**src/rtl/feature_point_fetch_if.sv**
```systemverilog
// ----------------------------------------------------------------------------
// feature_point_fetch_if
// Bundles the descriptor handshake, the integral-image read port and the
// point stream towards the rectangle-sum stage.
//   feat_val_i / feat_ready_o : descriptor handshake
//   win_x_i, win_y_i          : detection-window origin
//   rect_i                    : 3 x {x, y, w, h}, 5 bits each, rect k at [20k +: 20]
//   weight_i                  : {w1[1:0], w2[1:0]}
//   rd_en_o, rd_addr_o        : integral-image read request
//   rd_data_i                 : read data, RD_LAT cycles after rd_en_o
//   ii_val_o, ii_data_o       : point stream to the sum stage
//   num_point_o, weight_o     : point index {rect, corner} and feature weight
// master = the fetch block, slave = its environment.
// ----------------------------------------------------------------------------
interface feature_point_fetch_if #(
   parameter int ADDR_W = 17,
   parameter int DATA_W = 32
);
   logic              feat_val_i;
   logic              feat_ready_o;
   logic [8:0]        win_x_i;
   logic [8:0]        win_y_i;
   logic [59:0]       rect_i;
   logic [3:0]        weight_i;
   logic              rd_en_o;
   logic [ADDR_W-1:0] rd_addr_o;
   logic [DATA_W-1:0] rd_data_i;
   logic              ii_val_o;
   logic [DATA_W-1:0] ii_data_o;
   logic [3:0]        num_point_o;
   logic [3:0]        weight_o;

   modport master (
      input  feat_val_i, win_x_i, win_y_i, rect_i, weight_i, rd_data_i,
      output feat_ready_o, rd_en_o, rd_addr_o, ii_val_o, ii_data_o,
             num_point_o, weight_o
   );

   modport slave (
      output feat_val_i, win_x_i, win_y_i, rect_i, weight_i, rd_data_i,
      input  feat_ready_o, rd_en_o, rd_addr_o, ii_val_o, ii_data_o,
             num_point_o, weight_o
   );
endinterface

```
**src/rtl/feature_point_fetch.sv**
```systemverilog
// ----------------------------------------------------------------------------
// feature_point_fetch
// Takes one Haar feature descriptor (3 rectangles + weights) and a window
// origin, issues the 12 integral-image corner reads one per cycle, and
// forwards the returned words tagged with point index and feature weight.
// A descriptor offered while the last read of the current feature issues is
// accepted in that cycle, giving an unbroken read stream.
// Ports:
//   clk_i : clock
//   rst_i : asynchronous reset, active-high
//   fpf   : feature_point_fetch_if.master (handshake, read port, point stream)
// ----------------------------------------------------------------------------
module feature_point_fetch #(
   parameter int II_STRIDE = 321,
   parameter int ADDR_W    = 17,
   parameter int DATA_W    = 32,
   parameter int RD_LAT    = 2
) (
   input  logic                 clk_i,
   input  logic                 rst_i,
   feature_point_fetch_if.master fpf
);

   localparam logic [3:0] LAST_PT = 4'd11;

   typedef enum logic {S_IDLE, S_ISSUE} state_t;

   typedef struct packed {
      logic [4:0] x;
      logic [4:0] y;
      logic [4:0] w;
      logic [4:0] h;
   } rect_t;

   // One read in flight: valid, point index, weight of its feature.
   typedef struct packed {
      logic       vld;
      logic [3:0] pt;
      logic [3:0] wt;
   } tag_t;

   state_t      state_q, state_d;
   logic [3:0]  cnt_q, cnt_d;
   logic        load;
   logic        accept;

   logic [8:0]  win_x_q, win_y_q;
   logic [59:0] rect_q;
   logic [3:0]  weight_q;

   // Descriptor seen by the address path for the next read.
   logic [8:0]  win_x_d, win_y_d;
   logic [59:0] rect_d;

   rect_t       sel;
   logic [4:0]  dx, dy;
   logic [31:0] col, row, addr_full;
   logic        rd_en_d;

   tag_t              dl_q [RD_LAT];
   tag_t              tail;
   logic [DATA_W-1:0] rd_data;

   assign fpf.feat_ready_o = (state_q == S_IDLE) ||
                             ((state_q == S_ISSUE) && (cnt_q == LAST_PT));
   assign accept  = fpf.feat_val_i && fpf.feat_ready_o;
   assign rd_data = fpf.rd_data_i;

   // NOTE: every always_comb output gets a default first, so no path can
   // leave it unassigned and infer a latch.
   always_comb begin
      state_d = state_q;
      cnt_d   = cnt_q;
      load    = 1'b0;
      unique case (state_q)
         S_IDLE: begin
            if (accept) begin
               state_d = S_ISSUE;
               cnt_d   = 4'd0;
               load    = 1'b1;
            end
         end
         S_ISSUE: begin
            if (cnt_q == LAST_PT) begin
               cnt_d = 4'd0;
               if (accept) begin
                  load = 1'b1;
               end else begin
                  state_d = S_IDLE;
               end
            end else begin
               cnt_d = cnt_q + 4'd1;
            end
         end
         default: begin
            state_d = S_IDLE;
            cnt_d   = 4'd0;
         end
      endcase
   end

   assign rd_en_d = (state_d == S_ISSUE);

   // The read for cnt_d is formed one cycle early so rd_en_o/rd_addr_o can be
   // registered; on a load the fresh descriptor bypasses the latches.
   always_comb begin
      win_x_d = load ? fpf.win_x_i : win_x_q;
      win_y_d = load ? fpf.win_y_i : win_y_q;
      rect_d  = load ? fpf.rect_i  : rect_q;

      unique case (cnt_d[3:2])
         2'd1:    sel = rect_d[39:20];
         2'd2:    sel = rect_d[59:40];
         default: sel = rect_d[19:0];
      endcase

      // Corners 1 and 2 sit at x+w; corners 2 and 3 sit at y+h.
      dx = (cnt_d[1] ^ cnt_d[0]) ? sel.w : 5'd0;
      dy = cnt_d[1] ? sel.h : 5'd0;

      col       = 32'(win_x_d) + 32'(sel.x) + 32'(dx);
      row       = 32'(win_y_d) + 32'(sel.y) + 32'(dy);
      addr_full = row * 32'(II_STRIDE) + col;
   end

   // NOTE: sequential state uses non-blocking assignments so every register
   // samples pre-edge values regardless of block evaluation order.
   always_ff @(posedge clk_i or posedge rst_i) begin
      if (rst_i) begin
         state_q       <= S_IDLE;
         cnt_q         <= 4'd0;
         win_x_q       <= '0;
         win_y_q       <= '0;
         rect_q        <= '0;
         weight_q      <= '0;
         fpf.rd_en_o   <= 1'b0;
         fpf.rd_addr_o <= '0;
      end else begin
         state_q     <= state_d;
         cnt_q       <= cnt_d;
         fpf.rd_en_o <= rd_en_d;
         if (load) begin
            win_x_q  <= fpf.win_x_i;
            win_y_q  <= fpf.win_y_i;
            rect_q   <= fpf.rect_i;
            weight_q <= fpf.weight_i;
         end
         if (rd_en_d) begin
            fpf.rd_addr_o <= addr_full[ADDR_W-1:0];
         end
      end
   end

   // NOTE: the delay line is reset because it carries valid bits; clearing
   // it is what stops stale points after a mid-feature reset.
   always_ff @(posedge clk_i or posedge rst_i) begin
      if (rst_i) begin
         for (int i = 0; i < RD_LAT; i++) begin
            dl_q[i] <= '0;
         end
      end else begin
         dl_q[0] <= {fpf.rd_en_o, cnt_q, weight_q};
         for (int i = 1; i < RD_LAT; i++) begin
            dl_q[i] <= dl_q[i-1];
         end
      end
   end

   assign tail = dl_q[RD_LAT-1];

   // Weight travels with each read so it changes exactly at point 0 of the
   // feature it belongs to, whatever RD_LAT is.
   always_ff @(posedge clk_i or posedge rst_i) begin
      if (rst_i) begin
         fpf.ii_val_o    <= 1'b0;
         fpf.ii_data_o   <= '0;
         fpf.num_point_o <= '0;
         fpf.weight_o    <= '0;
      end else begin
         fpf.ii_val_o <= tail.vld;
         if (tail.vld) begin
            fpf.ii_data_o   <= rd_data;
            fpf.num_point_o <= tail.pt;
            if (tail.pt == 4'd0) begin
               fpf.weight_o <= tail.wt;
            end
         end
      end
   end

endmodule

```
**src/flat_wrapper.sv**
```systemverilog
// flat-port wrapper written by rule: the top's interface ports become plain ports
module feature_point_fetch_flat 
#(
   parameter int II_STRIDE = 321,
   parameter int ADDR_W    = 17,
   parameter int DATA_W    = 32,
   parameter int RD_LAT    = 2
)
  (clk_i, rst_i, fpf_feat_val_i, fpf_win_x_i, fpf_win_y_i, fpf_rect_i, fpf_weight_i, fpf_rd_data_i, fpf_feat_ready_o, fpf_rd_en_o, fpf_rd_addr_o, fpf_ii_val_o, fpf_ii_data_o, fpf_num_point_o, fpf_weight_o);
  feature_point_fetch_if #(.ADDR_W(ADDR_W), .DATA_W(DATA_W)) fpf_i ();
  input  logic clk_i;
  input  logic rst_i;
  input wire logic [$bits(fpf_i.feat_val_i)-1:0] fpf_feat_val_i;
  input wire logic [$bits(fpf_i.win_x_i)-1:0] fpf_win_x_i;
  input wire logic [$bits(fpf_i.win_y_i)-1:0] fpf_win_y_i;
  input wire logic [$bits(fpf_i.rect_i)-1:0] fpf_rect_i;
  input wire logic [$bits(fpf_i.weight_i)-1:0] fpf_weight_i;
  input wire logic [$bits(fpf_i.rd_data_i)-1:0] fpf_rd_data_i;
  output wire logic [$bits(fpf_i.feat_ready_o)-1:0] fpf_feat_ready_o;
  output wire logic [$bits(fpf_i.rd_en_o)-1:0] fpf_rd_en_o;
  output wire logic [$bits(fpf_i.rd_addr_o)-1:0] fpf_rd_addr_o;
  output wire logic [$bits(fpf_i.ii_val_o)-1:0] fpf_ii_val_o;
  output wire logic [$bits(fpf_i.ii_data_o)-1:0] fpf_ii_data_o;
  output wire logic [$bits(fpf_i.num_point_o)-1:0] fpf_num_point_o;
  output wire logic [$bits(fpf_i.weight_o)-1:0] fpf_weight_o;
  assign fpf_i.feat_val_i = fpf_feat_val_i;
  assign fpf_i.win_x_i = fpf_win_x_i;
  assign fpf_i.win_y_i = fpf_win_y_i;
  assign fpf_i.rect_i = fpf_rect_i;
  assign fpf_i.weight_i = fpf_weight_i;
  assign fpf_i.rd_data_i = fpf_rd_data_i;
  assign fpf_feat_ready_o = fpf_i.feat_ready_o;
  assign fpf_rd_en_o = fpf_i.rd_en_o;
  assign fpf_rd_addr_o = fpf_i.rd_addr_o;
  assign fpf_ii_val_o = fpf_i.ii_val_o;
  assign fpf_ii_data_o = fpf_i.ii_data_o;
  assign fpf_num_point_o = fpf_i.num_point_o;
  assign fpf_weight_o = fpf_i.weight_o;
  feature_point_fetch #(.II_STRIDE(II_STRIDE), .ADDR_W(ADDR_W), .DATA_W(DATA_W), .RD_LAT(RD_LAT)) u_core (.clk_i(clk_i), .rst_i(rst_i), .fpf(fpf_i));
endmodule
```
**config.mk**
```make
export PLATFORM = asap7
export DESIGN_NAME = feature_point_fetch_flat
export DESIGN_NICKNAME = d
export VERILOG_FILES = /design/src/rtl/feature_point_fetch_if.sv /design/src/rtl/feature_point_fetch.sv /design/src/flat_wrapper.sv
export SDC_FILE = /design/constraint.sdc
export NUM_CORES = 1
export LEC_CHECK = 0
export BUFFER_PORTS_ARGS = -buffer_cell BUFx4_ASAP7_75t_R
export CORE_MARGIN = 1
export CORE_UTILIZATION = 46
export CORNER = WC
export DETAILED_ROUTE_END_ITERATION = 10
export GPL_TIMING_DRIVEN = 0
export PLACE_DENSITY_LB_ADDON = 0.08
export SYNTH_ARGS = -nofsm -noshare
export SYNTH_HDL_FRONTEND = slang
export SYNTH_SLANG_ARGS = --single-unit
```
**constraint.sdc**
```tcl
# times in ps, capacitances in fF
create_clock -name clk_i -period 2620 [get_ports clk_i]
set_input_delay 131 -clock clk_i [delete_from_list [all_inputs] [get_ports clk_i]]
set_output_delay 131 -clock clk_i [all_outputs]
set_load 2 [all_outputs]
```
# Word-level counts from Yosys, hierarchy flattened
# Index checks and enable logic that the tools add are counted.
# W data, S select, Z words.
# word_totals
reg_bits,163
elab_cells,48
# op_classes
n_eq_ne,3
bitwise,2
n_mux,14
reduce_logical,5
multipliers,1
add_sub_neg,6
# ops
operator,n
$mux W60,1
$pmux W20 S2,1
$add A32 B5 Y32,1
$mul A32 B9 Y17 const B,1
$add A9 B5 Y10,2
$mux W9,2
$add A17 B17 Y17,1
$add A17 B5 Y17,1
$mux W5,2
$mux W4,2
$pmux W4 S2,1
$add A4 B1 Y4 const B,1
$eq A4 B4 Y1 const B,1
$logic_not A4 Y1,1
$pmux W1 S2,2
$mux W1,3
$eq A2 B1 Y1 const B,1
$eq A2 B2 Y1 const B,1
$logic_and A1 B1 Y1,2
$reduce_and A2 Y1,1
$logic_or A1 B1 Y1,1
$not A1 Y1,1
$xor A1 B1 Y1,1

# Logic depth before layout (Yosys ltp)
# logic_depth
word_depth,13
depth_mapped,40

# Worst setup path before layout
# OpenSTA, ideal clock, no wires.
# synth_timing
kind,flip-flop to flip-flop
from,register u_core.cnt_q[1]
to,register u_core.fpf.rd_addr_o[14] (netlist name)
path_stages_with_launch,39
t_required_ps,2587.6
arrival_ps,1872.1
period_less_slack_ps,1904.5
slack_ps,715.5
n_path_buf,10
cell_sequence,DFFASRHQNx1 -> BUFx6f -> OR2x6 -> OA31x2 -> INVx4 -> BUFx12f -> BUFx12f -> AND2x2 -> BUFx2 -> BUFx2 -> BUFx2 -> BUFx2 -> BUFx2 -> NOR2x1 -> AO21x1 -> OR2x2 -> OA211x2 -> OAI21x1 -> [3 not listed] -> FAx1 -> NOR2x1 -> OA21x2 -> AND3x1 -> FAx1 -> BUFx2 -> XNOR2x2 -> FAx1 -> XOR2x2 -> INVx1 -> OR4x1 -> NAND2x1 -> AO211x2 -> OA211x2 -> OA31x2 -> AO211x2 -> OA211x2 -> BUFx6f
# synth_between
elab_chain_cells,13
# synth_lines
element,line,text
start: declaration,feature_point_fetch.sv:43,"logic [3:0] cnt_q, cnt_d;"
start signal: assignment,feature_point_fetch.sv:140,cnt_q <= cnt_d;
$eq A4 B4 Y1 *,"feature_point_fetch.sv:65, feature_point_fetch.sv:84",
$logic_and A1 B1 Y1,feature_point_fetch.sv:65,((state_q == S_ISSUE) && (cnt_q == LAST_PT));
$logic_or A1 B1 Y1,feature_point_fetch.sv:64,assign fpf.feat_ready_o = (state_q == S_IDLE) ||
$logic_and A1 B1 Y1,feature_point_fetch.sv:66,assign accept = fpf.feat_val_i && fpf.feat_ready_o;
$mux W1,"feature_point_fetch.sv:77, feature_point_fetch.sv:86",
$mux W1,feature_point_fetch.sv:84,if (cnt_q == LAST_PT) begin
$pmux W1 S2 *,feature_point_fetch.sv:75,unique case (state_q)
$mux W60 *,-,
via u_core.rect_d[21],feature_point_fetch.sv:53,logic [59:0] rect_d;
$pmux W20 S2 *,feature_point_fetch.sv:111,unique case (cnt_d[3:2])
$mux W5 *,feature_point_fetch.sv:119,dy = cnt_d[1] ? sel.h : 5'd0;
$add A32 B5 Y32 *,feature_point_fetch.sv:122,row = 32'(win_y_d) + 32'(sel.y) + 32'(dy);
$mul A32 B9 Y17 *,feature_point_fetch.sv:123,addr_full = row * 32'(II_STRIDE) + col;
$add A17 B17 Y17 *,feature_point_fetch.sv:123,
# Mark *: on every way through the listed nets, which the timed path passes. The rest lies on a longest branch.
# A chain may end at the register's enable or synchronous reset.

# Worst setup path in the final report
# layout_timing
from,register u_core.cnt_q[0]
to,register u_core.fpf.rd_addr_o[14] (netlist name)
# layout_between
elab_chain_cells,13
# layout_lines
element,line
$eq A4 B4 Y1 *,"feature_point_fetch.sv:65, feature_point_fetch.sv:84"
$logic_and A1 B1 Y1,feature_point_fetch.sv:65
$logic_or A1 B1 Y1,feature_point_fetch.sv:64
$logic_and A1 B1 Y1,feature_point_fetch.sv:66
$mux W1,"feature_point_fetch.sv:77, feature_point_fetch.sv:86"
$mux W1,feature_point_fetch.sv:84
$pmux W1 S2 *,feature_point_fetch.sv:75
$mux W60 *,-
via u_core.rect_d[21],feature_point_fetch.sv:53
$pmux W20 S2 *,feature_point_fetch.sv:111
$mux W5 *,feature_point_fetch.sv:119
$add A32 B5 Y32 *,feature_point_fetch.sv:122
$mul A32 B9 Y17 *,feature_point_fetch.sv:123
$add A17 B17 Y17 *,feature_point_fetch.sv:123
# Marks and branches as above.

==> run_results.csv <==
group,metric,value,unit
cts,cts_setup_buffers,0,
global_route,grt_max_degree,37,
yosys,synth.largest_area_cell,"DFFASRHQNx1",
timing,slew_headroom,15.5,%
floorplanning,die-width,20.6,um
routing,wl_m4,268,um
yosys,syn_inst,1161,
timing,rsz0062_at_grt,"no",
routing,drtPass1Iterations,4,
setup_path,cpMostUsedCell,"BUFx2",
cts,ctsResizeCount,0,
layout,drive_above_1_share,37.6,%
global_route,grt_pass1_wl,5.45,mm
setup_path,worstSetupStartpointType,"register",
cts,clock-sinks,163,
floorplanning,boundaryPins,177,
routing,wirelength_m2,1.45,mm
setup_path,crit_path_max_incr_delay,208,ps
floorplanning,core,341,um2
floorplanning,rows,68,
place,routabilityCongestion,0.572,
routing,vias,11500,
floorplanning,die_area,425,um2
place,placed_cell_area,190,um2
timing,clock.fmax,475,MHz
global_route,use_m4,2.39,%
timing,slew_violations,0,
yosys,synth.area.top_cells,"DFFASRHQNx1, AO21x1, NOR2x1",
cts,hold_buffers,0,
yosys,synth_area,159,um2
routing,route.detailed.drc,0,
place,port_buffers,175,
run_status,status,"complete, no violations",
cts,root_buffer,"BUFx4",
layout,final_common_cell,"BUFx4",
cts,cts-buffers-inserted,17,
setup_path,worstPathMaxFanout,10,
place,dpl.hpwl,2.77,mm
global_route,first_global_vias,10300,
setup_path,endpoint_kind,"register",
yosys,synth_top_area_share,38.8,%
yosys,yosys_warnings,1,
routing,dr_wl_m3,1.68,mm
cts,clk_pin_slew_worst_paths,25,ps
routing,wl_per_cell,2.08,um
global_route,use_m2,24.9,%
layout,final.fill_count,1837,
setup_path,crit_slowest_cell,"FAx1",
setup_path,arrival,2202,ps
routing,drt-total-wl,3.48,mm
timing,worst_pin_slew,271,ps
cts,cts_tree,"built",
cts,htreeDepth,4,
layout,design_area,196,um2
yosys,yosysUniqueCellTypes,51,
routing,ant_nets,0,
yosys,synth.ff_latch_count,163,
cts,clkLatencyLatePin,129,ps
layout,finalNetCount,1658,
routing,drt-initial-drc-count,296,
worst_hold_path,holdCritPathClass,"input pin to asynchronous set/reset pin",
timing,finalSetupTns,0,ps
timing,finalSetupViolations,0,
setup_path,critical_path_required,2716,ps
layout,syn_to_final_growth,22.7,%
yosys,synth_ff_type,"DFFASRHQNx1",
yosys,avgSynthCellArea,0.137,um2
floorplanning,die_y,20.6,um
flow_run,drv_cap,0,
global_route,grt_overflow,0,
global_route,grt.busiest_layer,"M2",
global_route,m3_usage,19.3,%
yosys,synthArstFlopShare,100,%
timing,skew,8.52,ps
timing,finalCritPeriodShare,80.4,%
floorplanning,start_util,46.7,%
setup_path,criticalPathCategory,"register to register",
layout,antennaDiodeCount,0,
timing,final_hold_viol_count,0,
cts,ctsLongestPathBuffers,2,
routing,via_per_inst,6.88,
layout,layout_common_cells,"BUFx4, DFFASRHQNx1, TIEHIx1, AO21x1, INVx1",
yosys,yosysSeqAreaShare,38.8,%
global_route,track_usage,10.0,%
timing,fin_crit,2106,ps
==> routing by layer <==
| metal | vias up | share of wire, % |
|---|---|---|
| M1 | 4371 | - |
| M2 | 6430 | 42 |
| M3 | 604 | 48 |
| M4 | 95 | 7.7 |
| M5 | 0 | 2.5 |
| M6 | 0 | 0 |
| M7 | - | 0 |
==> final timing paths <==
path,startpoint,to,slack (ps),cells past startpoint
setup reg to reg,u_core.cnt_q[0]$_DFF_PP0_,u_core.fpf.rd_addr_o[14]$_DFFE_PP0P_,514,34
setup / recovery,u_core.cnt_q[0]$_DFF_PP0_,u_core.fpf.rd_addr_o[14]$_DFFE_PP0P_,514,34
hold / removal,rst_i,u_core.dl_q[0]$_DFF_PP0_,26,2
min in group clk_i,fpf_rd_data_i[21],u_core.fpf.ii_data_o[21]$_DFFE_PP0P_,44,2
max in group asynchronous,rst_i,u_core.rect_q[58]$_DFF_PP0_,2312,7
hold reg to reg,u_core.dl_q[11]$_DFF_PP0_,u_core.dl_q[2]$_DFF_PP0_,61,1
==> critical path, delay by kind of cell (launching register included) <==
family,cells,cell delay [ps]
XOR/XNOR,1,74
AO/OA/AOI/OAI,9,413
AND/OR/NAND/NOR,7,295
adder cells (fa/ha/maj),4,488
flip-flops,1,95
buffers and inverters,13,688
==> sequential cells by signal (all words and copies together), names as in the netlist <==
| name | count |
|---|---|
| u_core.win_x_q | 9 |
| u_core.rect_q | 60 |
| u_core.dl_q | 18 |
| u_core.fpf.rd_en_o | 1 |
| u_core.fpf.weight_o | 4 |
| u_core.fpf.num_point_o | 4 |
| u_core.fpf.ii_val_o | 1 |
| u_core.fpf.ii_data_o | 32 |
| u_core.cnt_q | 4 |
| u_core.win_y_q | 9 |
| u_core.fpf.rd_addr_o | 17 |
| u_core.weight_q | 4 |
==> cells in the mapped netlist, types with 3 or more instances <==
master,count
DFFASRHQNx1,163
AO21x1,147
INVx1,139
NOR2x1,89
AND2x2,77
BUFx2,70
NAND2x1,48
OA21x2,40
XNOR2x2,39
AND3x1,38
OA211x2,36
OR3x1,35
OR2x2,26
FAx1,19
OAI21x1,19
AOI21x1,15
XOR2x2,15
AO32x1,13
AND4x1,12
BUFx6f,12
OR4x1,11
AO221x1,10
OA31x2,10
AOI211x1,8
XNOR2x1,6
AO211x2,5
BUFx3,5
NAND3x1,5
NOR3x1,5
AOI221x1,4
AOI22x1,4
MAJx2,4
AO22x1,3
AO31x2,3
INVx2,3
NAND2x2,3
==> layout make-up <==
cell class / instances / area (um2) / area share, %
Tap cell: 136 / 3.97 / 2.03
Clock inverter: 10 / 1.49 / 0.761
Tie cell: 163 / 7.13 / 3.65
Multi-Input combinational cell: 763 / 83.1 / 42.5
Buffer: 90 / 7.93 / 4.06
Inverter: 144 / 6.46 / 3.30
Sequential cell: 163 / 61.8 / 31.6
Clock buffer: 22 / 4.20 / 2.15
Timing Repair Buffer: 180 / 19.4 / 9.93
==> metrics by stage <==
stage / std cells / util [%] / hold WS [ps] / setup slack, ps
CTS: 1671 / 57.3 / 21.2 / 516
floorplan: 1323 / - / 67.2 / 715
finish: 1671 / 57.3 / 26.0 / 514
detailed placement: 1639 / 55.7 / 67.7 / 527
global placement: 1634 / 55.2 / 67.5 / 538
global route: 1671 / 57.3 / 15.1 / 441
==> kinds of logic (layout without fill, tap and decap cells) <==
logic type | after synthesis | count (layout) | share of synthesized area (%)
compound gates | 324 | 324 | 22.8
flops | 163 | 163 | 38.8
other cells | 1 | 163 | 0.0275
simple gates | 356 | 356 | 20.5
buf+inv | 234 | 446 | 9.01
fa+ha+maj | 23 | 23 | 2.76
xor+xnor | 60 | 60 | 6.09
Power is left out: the tool's default activity adds up to more than one toggle a clock period on the data nets, which glitch-free logic cannot reach.
